### src/rtl/mc_ctrl.sv
// mc_ctrl -- multi-cycle main controller for an RV32I datapath.
//
// Sequences FETCH / DECODE / EXEC / MEM / WB and drives all per-cycle strobes
// for PC, IR, register file and data memory. Both memory ports use a
// request/ready handshake with variable latency. A wait counter traps to TRAP
// when a request stays unanswered for TIMEOUT cycles (TIMEOUT = 0 disables it).
// Unknown opcodes also trap. TRAP is left only through rst.
//
// Optional feature: define MC_CTRL_PERF_CNT_EN to add the 32-bit performance
// counters instret (retired instructions) and stall_cyc (cycles that a memory
// request spends waiting for ready).
module mc_ctrl #(
  parameter int TIMEOUT = 16
) (
  input  logic       clk,
  input  logic       rst,
  input  logic [6:0] Op,
  input  logic [2:0] Funct3,
  input  logic       br_take,
  output logic       imem_req,
  input  logic       imem_ready,
  output logic       dmem_req,
  output logic       dmem_we,
  input  logic       dmem_ready,
  output logic       ir_write,
  output logic       pc_write,
  output logic [1:0] pc_sel,
  output logic       reg_write,
  output logic [1:0] wd_sel,
  output logic [2:0] dm_type,
  output logic [2:0] state,
  output logic       illegal,
  output logic       timeout,
  output logic       retire
`ifdef MC_CTRL_PERF_CNT_EN
  ,
  output logic [31:0] instret,
  output logic [31:0] stall_cyc
`endif
);

  typedef enum logic [2:0] {
    S_FETCH  = 3'd0,
    S_DECODE = 3'd1,
    S_EXEC   = 3'd2,
    S_MEM    = 3'd3,
    S_WB     = 3'd4,
    S_TRAP   = 3'd5
  } state_e;

  localparam logic [6:0] OP_R   = 7'b0110011;
  localparam logic [6:0] OP_I   = 7'b0010011;
  localparam logic [6:0] OP_L   = 7'b0000011;
  localparam logic [6:0] OP_S   = 7'b0100011;
  localparam logic [6:0] OP_B   = 7'b1100011;
  localparam logic [6:0] OP_JAL = 7'b1101111;
  localparam logic [6:0] OP_LUI = 7'b0110111;

  localparam logic [1:0] PC_PLUS4 = 2'd0;
  localparam logic [1:0] PC_BR    = 2'd1;
  localparam logic [1:0] PC_JAL   = 2'd2;

  localparam logic [1:0] WD_ALU  = 2'd0;
  localparam logic [1:0] WD_MEM  = 2'd1;
  localparam logic [1:0] WD_LINK = 2'd2;

  // The counter only ever has to hold values 0 .. TIMEOUT-1.
  localparam int CNT_W = (TIMEOUT > 1) ? $clog2(TIMEOUT) : 1;
  localparam logic [CNT_W-1:0] CNT_LAST = (TIMEOUT > 0) ? CNT_W'(TIMEOUT - 1) : '0;

  state_e           state_q, state_d;
  logic [CNT_W-1:0] wait_cnt_q, wait_cnt_d;
  logic             illegal_q, illegal_d;
  logic             timeout_q, timeout_d;

  // Ungated strobes; forced to zero while rst is high before reaching ports.
  logic       imem_req_c, dmem_req_c, dmem_we_c, ir_write_c, pc_write_c;
  logic       reg_write_c, retire_c;
  logic [1:0] pc_sel_c, wd_sel_c;
  logic [2:0] dm_type_c;
  logic       wait_expired;
  logic       is_load, is_store;

  // Access size/sign code presented to the data memory.
  function automatic logic [2:0] decode_dm_type(input logic [2:0] f3);
    case (f3)
      3'b000:  decode_dm_type = 3'b011;  // byte
      3'b001:  decode_dm_type = 3'b001;  // half
      3'b010:  decode_dm_type = 3'b000;  // word
      3'b100:  decode_dm_type = 3'b100;  // byte unsigned
      3'b101:  decode_dm_type = 3'b010;  // half unsigned
      default: decode_dm_type = 3'b000;
    endcase
  endfunction

  function automatic logic op_known(input logic [6:0] op);
    case (op)
      OP_R, OP_I, OP_L, OP_S, OP_B, OP_JAL, OP_LUI: op_known = 1'b1;
      default:                                       op_known = 1'b0;
    endcase
  endfunction

  assign is_load      = (Op == OP_L);
  assign is_store     = (Op == OP_S);
  assign wait_expired = (TIMEOUT != 0) && (wait_cnt_q == CNT_LAST);

  // Next-state, trap flags and raw strobes for the current state.
  always_comb begin
    // NOTE: every signal written here gets a default first so no path leaves
    // one unassigned, which would otherwise infer a latch.
    state_d     = state_q;
    illegal_d   = illegal_q;
    timeout_d   = timeout_q;
    imem_req_c  = 1'b0;
    dmem_req_c  = 1'b0;
    dmem_we_c   = 1'b0;
    ir_write_c  = 1'b0;
    pc_write_c  = 1'b0;
    pc_sel_c    = PC_PLUS4;
    reg_write_c = 1'b0;
    wd_sel_c    = WD_ALU;
    dm_type_c   = 3'b000;
    retire_c    = 1'b0;

    case (state_q)
      S_FETCH: begin
        imem_req_c = 1'b1;
        if (imem_ready) begin
          ir_write_c = 1'b1;
          pc_write_c = 1'b1;
          pc_sel_c   = PC_PLUS4;
          state_d    = S_DECODE;
        end else if (wait_expired) begin
          state_d   = S_TRAP;
          timeout_d = 1'b1;
        end
      end

      S_DECODE: begin
        if (op_known(Op)) begin
          state_d = S_EXEC;
        end else begin
          state_d   = S_TRAP;
          illegal_d = 1'b1;
        end
      end

      S_EXEC: begin
        case (Op)
          OP_R, OP_I, OP_LUI: state_d = S_WB;
          OP_L, OP_S:         state_d = S_MEM;
          OP_B: begin
            pc_write_c = br_take;
            pc_sel_c   = PC_BR;
            retire_c   = 1'b1;
            state_d    = S_FETCH;
          end
          OP_JAL: begin
            pc_write_c  = 1'b1;
            pc_sel_c    = PC_JAL;
            reg_write_c = 1'b1;
            wd_sel_c    = WD_LINK;
            retire_c    = 1'b1;
            state_d     = S_FETCH;
          end
          default: begin
            // IR changed under us; treat it like an undecodable opcode.
            state_d   = S_TRAP;
            illegal_d = 1'b1;
          end
        endcase
      end

      S_MEM: begin
        dmem_req_c = 1'b1;
        dmem_we_c  = is_store;
        dm_type_c  = decode_dm_type(Funct3);
        if (dmem_ready) begin
          if (is_load) begin
            state_d = S_WB;
          end else begin
            retire_c = 1'b1;
            state_d  = S_FETCH;
          end
        end else if (wait_expired) begin
          state_d   = S_TRAP;
          timeout_d = 1'b1;
        end
      end

      S_WB: begin
        reg_write_c = 1'b1;
        wd_sel_c    = is_load ? WD_MEM : WD_ALU;
        dm_type_c   = decode_dm_type(Funct3);
        retire_c    = 1'b1;
        state_d     = S_FETCH;
      end

      S_TRAP: state_d = S_TRAP;

      default: state_d = S_FETCH;
    endcase

    // Wait counter: counts unanswered request cycles, cleared on any move.
    wait_cnt_d = '0;
    if (state_d == state_q &&
        ((state_q == S_FETCH && !imem_ready) || (state_q == S_MEM && !dmem_ready))) begin
      wait_cnt_d = wait_cnt_q + 1'b1;
    end
  end

  // State register, wait counter and sticky trap flags.
  always_ff @(posedge clk) begin
    // NOTE: registers use non-blocking assignments so every flop samples the
    // values from before this edge, independent of statement order.
    if (rst) begin
      state_q    <= S_FETCH;
      wait_cnt_q <= '0;
      illegal_q  <= 1'b0;
      timeout_q  <= 1'b0;
    end else begin
      state_q    <= state_d;
      wait_cnt_q <= wait_cnt_d;
      illegal_q  <= illegal_d;
      timeout_q  <= timeout_d;
    end
  end

  // Port drive: everything is held at zero while rst is asserted.
  always_comb begin
    imem_req  = 1'b0;
    dmem_req  = 1'b0;
    dmem_we   = 1'b0;
    ir_write  = 1'b0;
    pc_write  = 1'b0;
    pc_sel    = 2'd0;
    reg_write = 1'b0;
    wd_sel    = 2'd0;
    dm_type   = 3'd0;
    state     = 3'd0;
    illegal   = 1'b0;
    timeout   = 1'b0;
    retire    = 1'b0;
    if (!rst) begin
      imem_req  = imem_req_c;
      dmem_req  = dmem_req_c;
      dmem_we   = dmem_we_c;
      ir_write  = ir_write_c;
      pc_write  = pc_write_c;
      pc_sel    = pc_sel_c;
      reg_write = reg_write_c;
      wd_sel    = wd_sel_c;
      dm_type   = dm_type_c;
      state     = state_q;
      illegal   = illegal_q;
      timeout   = timeout_q;
      retire    = retire_c;
    end
  end

`ifdef MC_CTRL_PERF_CNT_EN
  logic [31:0] instret_q, instret_d;
  logic [31:0] stall_cyc_q, stall_cyc_d;

  // Retired-instruction and memory-stall counters; both wrap at 2^32.
  always_comb begin
    instret_d   = instret_q;
    stall_cyc_d = stall_cyc_q;
    if (retire) begin
      instret_d = instret_q + 32'd1;
    end
    if ((imem_req && !imem_ready) || (dmem_req && !dmem_ready)) begin
      stall_cyc_d = stall_cyc_q + 32'd1;
    end
  end

  // Performance counter registers.
  always_ff @(posedge clk) begin
    if (rst) begin
      instret_q   <= '0;
      stall_cyc_q <= '0;
    end else begin
      instret_q   <= instret_d;
      stall_cyc_q <= stall_cyc_d;
    end
  end

  assign instret   = instret_q;
  assign stall_cyc = stall_cyc_q;
`endif

endmodule

### config.mk
export PLATFORM = ihp-sg13g2
export DESIGN_NAME = mc_ctrl
export DESIGN_NICKNAME = d
export VERILOG_FILES = /design/src/rtl/mc_ctrl.sv
export SDC_FILE = /design/constraint.sdc
export NUM_CORES = 1
export LEC_CHECK = 0
export BUFFER_PORTS_ARGS = -buffer_cell sg13g2_buf_4
export CAP_MARGIN = 20
export CELL_PAD_IN_SITES_DETAIL_PLACEMENT = 1
export CELL_PAD_IN_SITES_GLOBAL_PLACEMENT = 1
export CORE_AREA = 18 18 81 84
export CTS_CLUSTER_DIAMETER = 50
export CTS_CLUSTER_SIZE = 5
export DETAILED_ROUTE_END_ITERATION = 7
export DIE_AREA = 0 0 99 102
export PLACE_DENSITY_LB_ADDON = 0.25
export SLEW_MARGIN = 40
export SYNTH_ARGS = -nofsm -noshare
export SYNTH_HDL_FRONTEND = slang
export SYNTH_SLANG_ARGS = --single-unit
### constraint.sdc
create_clock -name clk -period 1.7 [get_ports clk]
set_input_delay 0.34 -clock clk [delete_from_list [all_inputs] [get_ports clk]]
set_output_delay 0.34 -clock clk [all_outputs]
set_load 0.005 [all_outputs]
After elaboration in Yosys (flattened, before gate mapping)
Index checks and enable logic that the tools add are counted.
{ "word_totals": {"ff_bits": 9, "in_bits": 15, "output_inout_bits": 19, "elab_cells": 94} }
{ "op_classes": {"addsub": 1, "eq_ne": 21, "mux": 49, "bitwise": 1, "n_reduce_logical": 18} }
{ "ops": {"columns": ["operator", "count"], "rows": [
  ["2-to-1 mux 1 bit", 26],
  ["2-to-1 mux 3 bit", 8],
  ["equality test 7 x 6 -> 1 bit, second input constant", 3],
  ["case mux 3 bit (5 select lines)", 1],
  ["equality test 7 bit, second input constant", 2],
  ["equality test 3 bit, second input constant", 4],
  ["case mux 3 bit (4 select lines)", 1],
  ["case mux 1 bit (2 select lines)", 5],
  ["case mux 3 bit (3 select lines)", 1],
  ["2-to-1 mux 2 bit", 4],
  ["!= test 2 bit, second input constant", 4],
  ["case mux 2 bit (2 select lines)", 2],
  ["OR reduction 2 bit", 4],
  ["equality test 7 x 2 -> 1 bit, second input constant", 1],
  ["equality test 7 x 5 -> 1 bit, second input constant", 1],
  ["OR reduction 7 bit", 1],
  ["equality test 3 x 1 -> 1 bit, second input constant", 2],
  ["equality test 3 x 2 -> 1 bit, second input constant", 2],
  ["logical NOT 3 bit", 2],
  ["AND reduction 3 bit", 2],
  ["adder 4 x 1 -> 4 bit, second input constant", 1],
  ["equality test 4 bit, second input constant", 1],
  ["nonzero test 2 bit", 2],
  ["equality test 3 bit", 1],
  ["other kinds (6)", 9]
]} }

Longest topological paths before layout
Gate-level depths: netlist (run 1).
{ "depth": {"ltp_word": 10, "mapped_depth": 6, "depth_no_buf": 5} }

Worst setup path before layout (run 1)
OpenSTA, ideal clock, no wires.
{ "synth_path": {"path_kind": "flip-flop to output port", "startpoint": "reg state_q[1]", "endpoint": "out wd_sel[1]", "t_arrival_ns": 0.882, "required_time_ns": 1.360, "slack_ns": 0.478, "stages_incl_launch_ff": 7, "cell_sequence": "dfrbpq_1 nor2b_2 nand2b_2 nor3_2 nand3b_1 nor2_1 buf_1"} }
{ "synth_via": {"elab_chain_cells": 3, "word_cells_on_any_way": 4, "classes_between": "2 x eq/ne; 2 x mux"} }
{ "synth_rtl": {"columns": ["item", "line_no", "source"], "rows": [
  ["from (decl)", "71", "state_e state_q, state_d;"],
  ["from (signal assigned)", "222", "state_q <= state_d;"],
  ["equality test 3 bit / equality test 3 x 2 -> 1 bit (equally long branches)", "125", "case (state_q)"],
  ["case mux 2 bit (2 select lines) (*)", "125", null],
  ["2-to-1 mux 2 bit (*)", "244", "if (!rst) begin"],
  ["to (decl)", "29", "output logic [1:0] wd_sel,"]
]} }
Every way passes the cells marked *; elsewhere a longest branch is shown, timed or not.

Worst setup path in the final report (run 1)
{ "layout_path": {"startpoint": "reg state_q[1]", "endpoint": "out reg_write"} }
{ "layout_via": {"elab_chain_cells": 3, "word_cells_on_any_way": 4, "classes_between": "2 x eq/ne; 2 x mux"} }
{ "layout_rtl": {"columns": ["item", "line_no", "source"], "rows": [
  ["equality test 3 bit / equality test 3 x 2 -> 1 bit (equally long branches)", "125", null],
  ["case mux 1 bit (2 select lines) (*)", "125", null],
  ["2-to-1 mux 1 bit (*)", "244", null],
  ["to (decl)", "28", "output logic reg_write,"]
]} }
Marked as above.

==> reports/results.tsv, run 1 <==
metric	value	unit
Worst Hold Class	register to register	
crit path kind	register to primary output	
row count	17	
Synth area leaders	dfrbpq_1 31%, nor2_1 8.6%, nand2_1 5.5%	
setup_tns	0	ns
Primary FF master, synth	dfrbpq_1	
Max Freq	636	MHz
layout cell share with drive strength beyond 1	28.1	%
Worst Skew	0.00135	ns
final period utilization	92.5	%
pwr dens	252	nW/um^2
nets@finish	176	
Placement Setup Slack	0.250	ns
Die Ht	102	um
Max Buffers Root-to-Sink	2	
pin count of the biggest net entering global routing	9	
CTS clock-pin slew for the worst setup and hold paths	0.06	ns
Post-Layout Cell Count	160	
Die X	99	um
routed vias	881	
synth unique cells	32	
most numerous cell in the Yosys netlist	nor2_1	
DR WL/cell	23.3	um
n_diodes	0	
worst-skew pair later-pin latency	0.16	ns
Synth top cells by count	17 x nor2_1, 11 x nand2_1, 9 x dfrbpq_1, 7 x a21oi_1, 7 x inv_1	
total CTS buffers	3	
top cell type's share of synthesized area	30.6	%
fillers	307	
max-fanout violation count	0	
relative slew slack	87.5	%
CP Max Fanout	6	
CP arrival	1.23	ns
Metal4 Use GR	0	%
final hold violations	0	
WL final	3730	um
Die ar.	10100	um^2
# setup viols final	0	
Port-buffer cells	33	
core area	4010	um^2
DR DRC count	0	
post-DP HPWL	3210	um
cells after synthesis	114	
post-synth top area cell	dfrbpq_1	
Final Max Tran Viols	0	
outcome	complete, no violations	
Sink Count	9	
TritonRoute pass-1 iters	4	
cell total after placement	155	
worst-margin pin slew	0.313	ns
max-cap viol count	0	
GRT overflow	0	
Metal3 usage	8.03	%
Syn-to-layout area delta	40.4	%
syn_area_per_cell	12.6	um^2
routability cong.	0.472	
Crit. End Element	primary output	
First DRT Iteration DRCs	48	
initial antenna violation count	0	
Synth Cell Area	1440	um^2
global-route wire length before repair	6100	um
aggregate global-route resource usage	5.41	%
GRT Metal2 Usage	14.2	%
worst setup margin	0.128	ns
Yosys warning total	1	
clk root buf	buf_2	
H-tree Lvls	1	
register bit total from synthesis	9	
P_leak	118	nW
min cycle time layout	1.57	ns
CTS tree	done	
vias in the first global route	951	
peak supply drop	2550	uV
register area share after synthesis	30.6	%
Vias/cell	5.51	
Data required, critical path	1.36	ns
global routing's busiest layer	Metal2	
# IOs	34	
starting density of the core	35.9	%
cts hold-fix bufs	0	
startpoint types	register	
tap cell count	0	
DRT antenna net count	0	
==> layer usage <==
metal / wire (um) / vias to the layer above
Metal4: 53 / 0
Metal2: 2200 / 390
Metal1: - / 479
Metal3: 1470 / 12
Metal5: 0 / -
==> through the flow <==
step / total power, mW / area (um^2) / utilization [%] / hold WS, ns
after floorplan: 0.369 / 1500 / - / 0.260
after global placement: 0.425 / 1980 / 49.3 / 0.277
after detailed placement: 0.430 / 1980 / 49.3 / 0.284
after CTS: 0.514 / 2010 / 50.1 / 0.302
after global routing: 0.536 / 2020 / 50.5 / 0.320
final: 0.509 / 2020 / 50.5 / 0.297
==> report_power, final <==
group	switching (mW)	internal, mW	total, mW
clock network	0.0478	0.0369	0.0848
logic	0.0560	0.0617	0.118
registers	0.00838	0.299	0.307
==> placed cells by master, fill, tap and decap left out, types with 3 or more instances in the layout <==
| cell | netlist | final |
|---|---|---|
| dfrbpq_1 | 9 | 9 |
| xor2_1 | 4 | 4 |
| nand2_1 | 11 | 11 |
| or2_1 | 3 | 3 |
| inv_1 | 7 | 8 |
| a21oi_1 | 7 | 7 |
| nand2b_1 | 3 | 3 |
| a221oi_1 | 4 | 4 |
| nor2b_1 | 6 | 6 |
| nor2_1 | 17 | 17 |
| nand3_1 | 4 | 4 |
| o21ai_1 | 5 | 5 |
| buf_1 | 3 | 4 |
| tiehi | 1 | 9 |
| buf_4 | 0 | 34 |
| nor3_1 | 5 | 5 |
| a21o_1 | 3 | 3 |
| buf_2 | 1 | 3 |
==> critical path, stage by stage (launching register included) <==
cell,delay [ns]
dfrbpq_1,0.25
nor2b_2,0.21
nand2b_2,0.09
nor3_2,0.11
nand3b_1,0.10
buf_4,0.10
o21ai_1,0.10
buf_4,0.12
==> what timing repair did <==
item                                    in CTS  in global routing
gates resized for setup                      0                  0
setup buffers                                0                  1
endpoints found under the setup margin       0                  4
==> sequential cells by signal, indices dropped and copies added, names as in the netlist <==
| name | count |
|---|---|
| wait_cnt_q | 4 |
| timeout_q | 1 |
| illegal_q | 1 |
| state_q | 3 |
==> area by class of cell <==
type | instances | area (um^2) | area share, %
clock inverter | 1 | 5.44 | 0.269
sequential | 9 | 441 | 21.8
tie | 9 | 65.3 | 3.23
timing repair buffer | 38 | 523 | 25.8
clock buffer | 3 | 27.2 | 1.35
inverter | 7 | 38.1 | 1.88
multi-input combinational | 93 | 924 | 45.7
==> cells by family (layout without fill, tap and decap cells) <==
family | after synthesis | in the layout | synth area share (%)
AOI/OAI and AO/OA | 20 | 20 | 15.0
and+or+nand+nor | 68 | 68 | 44.1
buffers and inverters | 11 | 49 | 4.79
DFF | 9 | 9 | 30.6
other | 1 | 9 | 0.504
xor gates and xnor gates | 5 | 5 | 5.04
==> final timing paths <==
check,start,endpoint,slack [ns],cells after the start
setup / recovery,state_q[1]$_SDFF_PP0_,reg_write,0.13,7
hold / removal,illegal_q$_SDFFE_PP0P_,illegal_q$_SDFFE_PP0P_,0.30,2
setup reg to reg,state_q[0]$_SDFF_PP0_,state_q[0]$_SDFF_PP0_,0.53,6
hold reg to reg,illegal_q$_SDFFE_PP0P_,illegal_q$_SDFFE_PP0P_,0.30,2
(Power assumes the default switching activity.)
==> run 2, diff against run 1 <==
CORE_AREA = default   (was 18 18 81 84)
CORE_UTILIZATION = 37   (was default)
DIE_AREA = default   (was 0 0 99 102)
PLACE_DENSITY_LB_ADDON = 0.1   (was 0.25)
clock period = 1.5 ns   (was 1.7 ns; I/O delays follow)
==> run 2 against run 1 <==
Total power rose by 13%. First-iteration DRC count fell by 15%. Global-route usage rose by 0.21 points. Wire length fell by 1.7%. Clock power rose by 13%. Worst hold slack got worse by 0.0043 ns. Final cell count rose by 1.9%. Critical path depth fell by 1. Critical endpoint is now dm_type[2]. Sequential share of layout area fell by 0.24 points.
==> reports/results.tsv, run 2 (synthesis gave the netlist of run 1 again) <==
metric	value	unit
CP endpoint	dm_type[2]	
Final Max Tran Viols	0	
Bufs and invs on worst path	2	
RSZ-0062 raised after global routing	true	
Die X	97.4	um
aggregate global-route resource usage	5.62	%
worst-skew pair later-pin latency	0.16	ns
Top Registers	wait_cnt_q x4, state_q x3	
global-route wire length before repair	5910	um
post-route total power	577	uW
DR DRC count	0	
R2R setup slack	0.37	ns
Max Buffers Root-to-Sink	2	
Port-buffer cells	33	
final period utilization	92.8	%
most common cell after layout, fill and taps aside	buf_4	
core area	3740	um^2
worst-margin pin slew	0.304	ns
Data required, critical path	1.20	ns
peak supply drop	1350	uV
# setup viols final	0	
nets@finish	179	
outcome	complete, no violations	
post-DP HPWL	3140	um
Most flops, register	wait_cnt_q	
CTS tree	done	
most frequent cells in the layout	33 x buf_4, 16 x nor2_1, 11 x nand2_1	
total CTS buffers	3	
Critical-path top delay cell	dfrbpq_1	
# IOs	34	
Crit path depth	6	
layout cell share with drive strength beyond 1	28.8	%
TritonRoute pass-1 iters	4	
DRT antenna net count	0	
WL final	3660	um
crit path kind	register to primary output	
pwr dens	281	nW/um^2
vias in the first global route	934	
cts hold-fix bufs	0	
Worst R2R Start	state_q[0]$_SDFF_PP0_	
Cell Area, Placed	1990	um^2
setup_tns	0	ns
reg2reg path depth	5	
Final Core Density	54.8	%
CTS clock-pin slew for the worst setup and hold paths	0.06	ns
worst reg2reg endpoint	state_q[0]$_SDFF_PP0_	
Syn-to-layout area delta	42.6	%
routability cong.	0.473	
Max Freq	718	MHz
First DRT Iteration DRCs	41	
CP Max Fanout	5	
Worst Hold Class	register to register	
CP arrival	1.09	ns
number of flip-flops under the largest register name	4	
final std cell area, no fill	2050	um^2
GRT overflow	0	
final hold violations	0	
Die Ht	97.4	um
Die ar.	9490	um^2
n_diodes	0	
clk root buf	buf_2	
max-cap viol count	0	
min cycle time layout	1.39	ns
Largest stage delay, worst path	0.19	ns
Worst Skew	0.00187	ns
P_leak	99.0	nW
starting density of the core	38.5	%
Crit. End Element	primary output	
relative slew slack	87.9	%
DR WL/cell	22.5	um
critical-path cell list	nor2b_2 -> buf_1 -> a22oi_1 -> or3_1 -> nor3_1 -> buf_4	
initial antenna violation count	0	
Sink Count	9	
Worst Setup SP	state_q[1]$_SDFF_PP0_	
tap cell count	0	
max-fanout violation count	0	
Worst Hold Slack	0.293	ns
routed vias	882	
startpoint types	register	
Vias/cell	5.41	
pin count of the biggest net entering global routing	9	
top cell family by delay on the critical path	simple AND/OR/NAND/NOR gates	
row count	16	
H-tree Lvls	1	
==> run 2: what timing repair did <==
action,CTS,global route
setup buffers,0,2
setup endpoints to repair,0,5
resized for setup,0,3
==> run 2: through the flow <==
stage / setup slack [ns] / cells
6_report: 0.108 / 163
5_1_grt: -0.00743 / 163
4_1_cts: 0.0388 / 161
3_5_place_dp: 0.134 / 157
3_3_place_gp: 0.169 / 157
2_1_floorplan: 0.318 / 122
==> run 2: layout make-up <==
type	instances	area (um^2)
clock inverter	1	5.44
fill	284	1690
timing repair buffer	41	537
inverter	7	38.1
clock buffer	3	27.2
tie	9	65.3
sequential	9	443
multi-input combinational	93	938
==> run 2: worst min-delay path: stages, from the launching register on <==
cell and delay, ns:
dfrbpq_1 0.19, a21oi_1 0.05, nor2_1 0.03
==> run 2: worst min path at each step <==
stage                                      start                      to  slack (ns)  depth (start not counted)
after floorplan           illegal_q$_SDFFE_PP0P_  illegal_q$_SDFFE_PP0P_        0.26                          2
after global placement    illegal_q$_SDFFE_PP0P_  illegal_q$_SDFFE_PP0P_        0.28                          2
after detailed placement  illegal_q$_SDFFE_PP0P_  illegal_q$_SDFFE_PP0P_        0.28                          2
after CTS                                    rst   state_q[1]$_SDFF_PP0_        0.30                          2
after global routing                         rst  illegal_q$_SDFFE_PP0P_        0.30                          2
final                     illegal_q$_SDFFE_PP0P_  illegal_q$_SDFFE_PP0P_        0.29                          2
==> run 2: per-layer routing <==
metal   up-vias  routed length [um]  track usage, %
Metal2      390                2270            15.5
Metal5        -                   0               0
Metal3        5                1360            7.85
Metal4        0                  31           0.212
Metal1      487                   -               -
==> run 2: report_power, final <==
part | total, mW | internal, mW | switching (mW)
logic | 0.132 | 0.0699 | 0.0624
registers | 0.349 | 0.339 | 0.00974
clock network | 0.0956 | 0.0418 | 0.0537
total | 0.577 | 0.451 | 0.126
==> run 3, diff against run 2 <==
CORE_AREA = 18 18 81 84   (was default)
CORE_UTILIZATION = default   (was 37)
DIE_AREA = 0 0 99 102   (was default)
clock period = 1.8 ns   (was 1.5 ns; I/O delays follow)
==> run 3 against run 2 <==
Die area is 6.4% higher. Combinational power is 17% lower. Clock power down 21%. Core utilization down 4.4 points. Final cell count is 1.8% lower. Clock-buffer cell count is the same. Worst hold slack got worse by 0.0064 ns. Total power fell by 18%. Largest cell class unchanged.
==> reports/results.tsv, run 3 (synthesis gave the netlist of run 1 again) <==
metric	value	unit
setup_tns	0	ns
reg2reg path depth	5	
# setup viols final	0	
WL final	3560	um
hold path depth	2	
nets@finish	176	
min cycle time layout	1.60	ns
startpoint types	register	
Metal3 WL	1580	um
DRT antenna net count	0	
row count	17	
relative slew slack	88.0	%
worst-margin pin slew	0.301	ns
pin count of the biggest net entering global routing	9	
max-fanout violation count	0	
Most flops, register	wait_cnt_q	
Cell Area, Placed	1980	um^2
CP arrival	1.24	ns
pwr dens	234	nW/um^2
Worst R2R Start	wait_cnt_q[0]$_SDFF_PP0_	
WHS Endpoint	illegal_q$_SDFFE_PP0P_	
Max Freq	626	MHz
CP Max Fanout	6	
P_leak	118	nW
DR DRC count	0	
final std cell area, no fill	2020	um^2
Metal4 Wirelength	25	um
Final Max Tran Viols	0	
RSZ-0062 raised after global routing	false	
aggregate global-route resource usage	4.96	%
# IOs	34	
layout cell share with drive strength beyond 1	28.1	%
Hold Crit Start	illegal_q$_SDFFE_PP0P_	
TritonRoute pass-1 iters	5	
starting density of the core	35.9	%
Worst Skew	0.00118	ns
worst-skew pair later-pin latency	0.15	ns
final period utilization	88.7	%
post-route total power	474	uW
crit path kind	register to primary output	
H-tree Lvls	1	
tap cell count	0	
number of flip-flops under the largest register name	4	
R2R setup slack	0.72	ns
most frequent cells in the layout	34 x buf_4, 17 x nor2_1, 11 x nand2_1	
cts hold-fix bufs	0	
Die Ht	102	um
Worst Hold Class	register to register	
max-cap viol count	0	
worst reg2reg endpoint	state_q[2]$_SDFF_PP0_	
vias in the first global route	927	
CTS tree	done	
total CTS buffers	3	
outcome	complete, no violations	
Final Core Density	50.5	%
fillers	306	
CTS clock-pin slew for the worst setup and hold paths	0.05	ns
peak supply drop	1820	uV
Top Registers	wait_cnt_q x4, state_q x3	
initial antenna violation count	0	
core area	4010	um^2
final hold violations	0	
Max Buffers Root-to-Sink	2	
WL Metal2	1960	um
Vias/cell	5.71	
First DRT Iteration DRCs	54	
Die ar.	10100	um^2
most common cell after layout, fill and taps aside	buf_4	
top sig layer	Metal4	
GRT overflow	0	
Die X	99	um
n_diodes	0	
Crit. End Element	primary output	
Port-buffer cells	33	
DR WL/cell	22.3	um
Syn-to-layout area delta	40.4	%
Data required, critical path	1.44	ns
routed vias	913	
Sink Count	9	
clk root buf	buf_2	
global-route wire length before repair	5620	um
routability cong.	0.470	
post-DP HPWL	3040	um
Worst Hold Slack	0.287	ns
[run 3: repair_timing]
item / CTS / global route
setup endpoints to repair: 0 / 2
setup buffers: 0 / 1
gates resized for setup: 0 / 0
[run 3: stage by stage]
| step | instances | setup WS [ns] |
|---|---|---|
| after floorplan | 122 | 0.558 |
| after global placement | 155 | 0.336 |
| after detailed placement | 155 | 0.313 |
| after CTS | 159 | 0.156 |
| after global routing | 160 | 0.0481 |
| final | 160 | 0.203 |
[run 3: routing by layer]
layer / vias to the layer above / GRT usage, %
Metal2: 428 / 13.1
Metal1: 479 / -
Metal4: 0 / 0.0470
Metal3: 6 / 7.32
Metal5: - / 0
[run 3: worst max-delay path: stages (launching register included)]
cell and delay (ns):
dfrbpq_1 0.25, nor2b_2 0.21, nand2b_2 0.10, nor3_2 0.10
nand3b_1 0.10, buf_4 0.10, nor2_1 0.10, buf_4 0.12
[run 3: worst max-delay path by stage]
stage	from	to	slack [ns]	cells past startpoint
3_3_place_gp	Op[4]	retire	0.34	6
4_1_cts	state_q[1]$_SDFF_PP0_	pc_sel[1]	0.16	6
2_1_floorplan	state_q[1]$_SDFF_PP0_	wd_sel[1]	0.56	6
3_5_place_dp	Op[4]	retire	0.31	6
6_report	state_q[1]$_SDFF_PP0_	wd_sel[1]	0.20	7
5_1_grt	state_q[1]$_SDFF_PP0_	pc_sel[1]	0.05	7
[run 3: final cells by class]
type | count | area [um^2] | area share [%]
clock buffer | 3 | 27.2 | 1.35
sequential | 9 | 441 | 21.8
inverter | 7 | 38.1 | 1.88
timing repair buffer | 38 | 523 | 25.8
tie | 9 | 65.3 | 3.23
clock inverter | 1 | 5.44 | 0.269
multi-input combinational | 93 | 924 | 45.7
[run 3: report_power, final]
part	total, mW	internal [mW]	switching, mW
combinational	0.109	0.0583	0.0508
sequential	0.290	0.282	0.00715
clock	0.0756	0.0347	0.0409
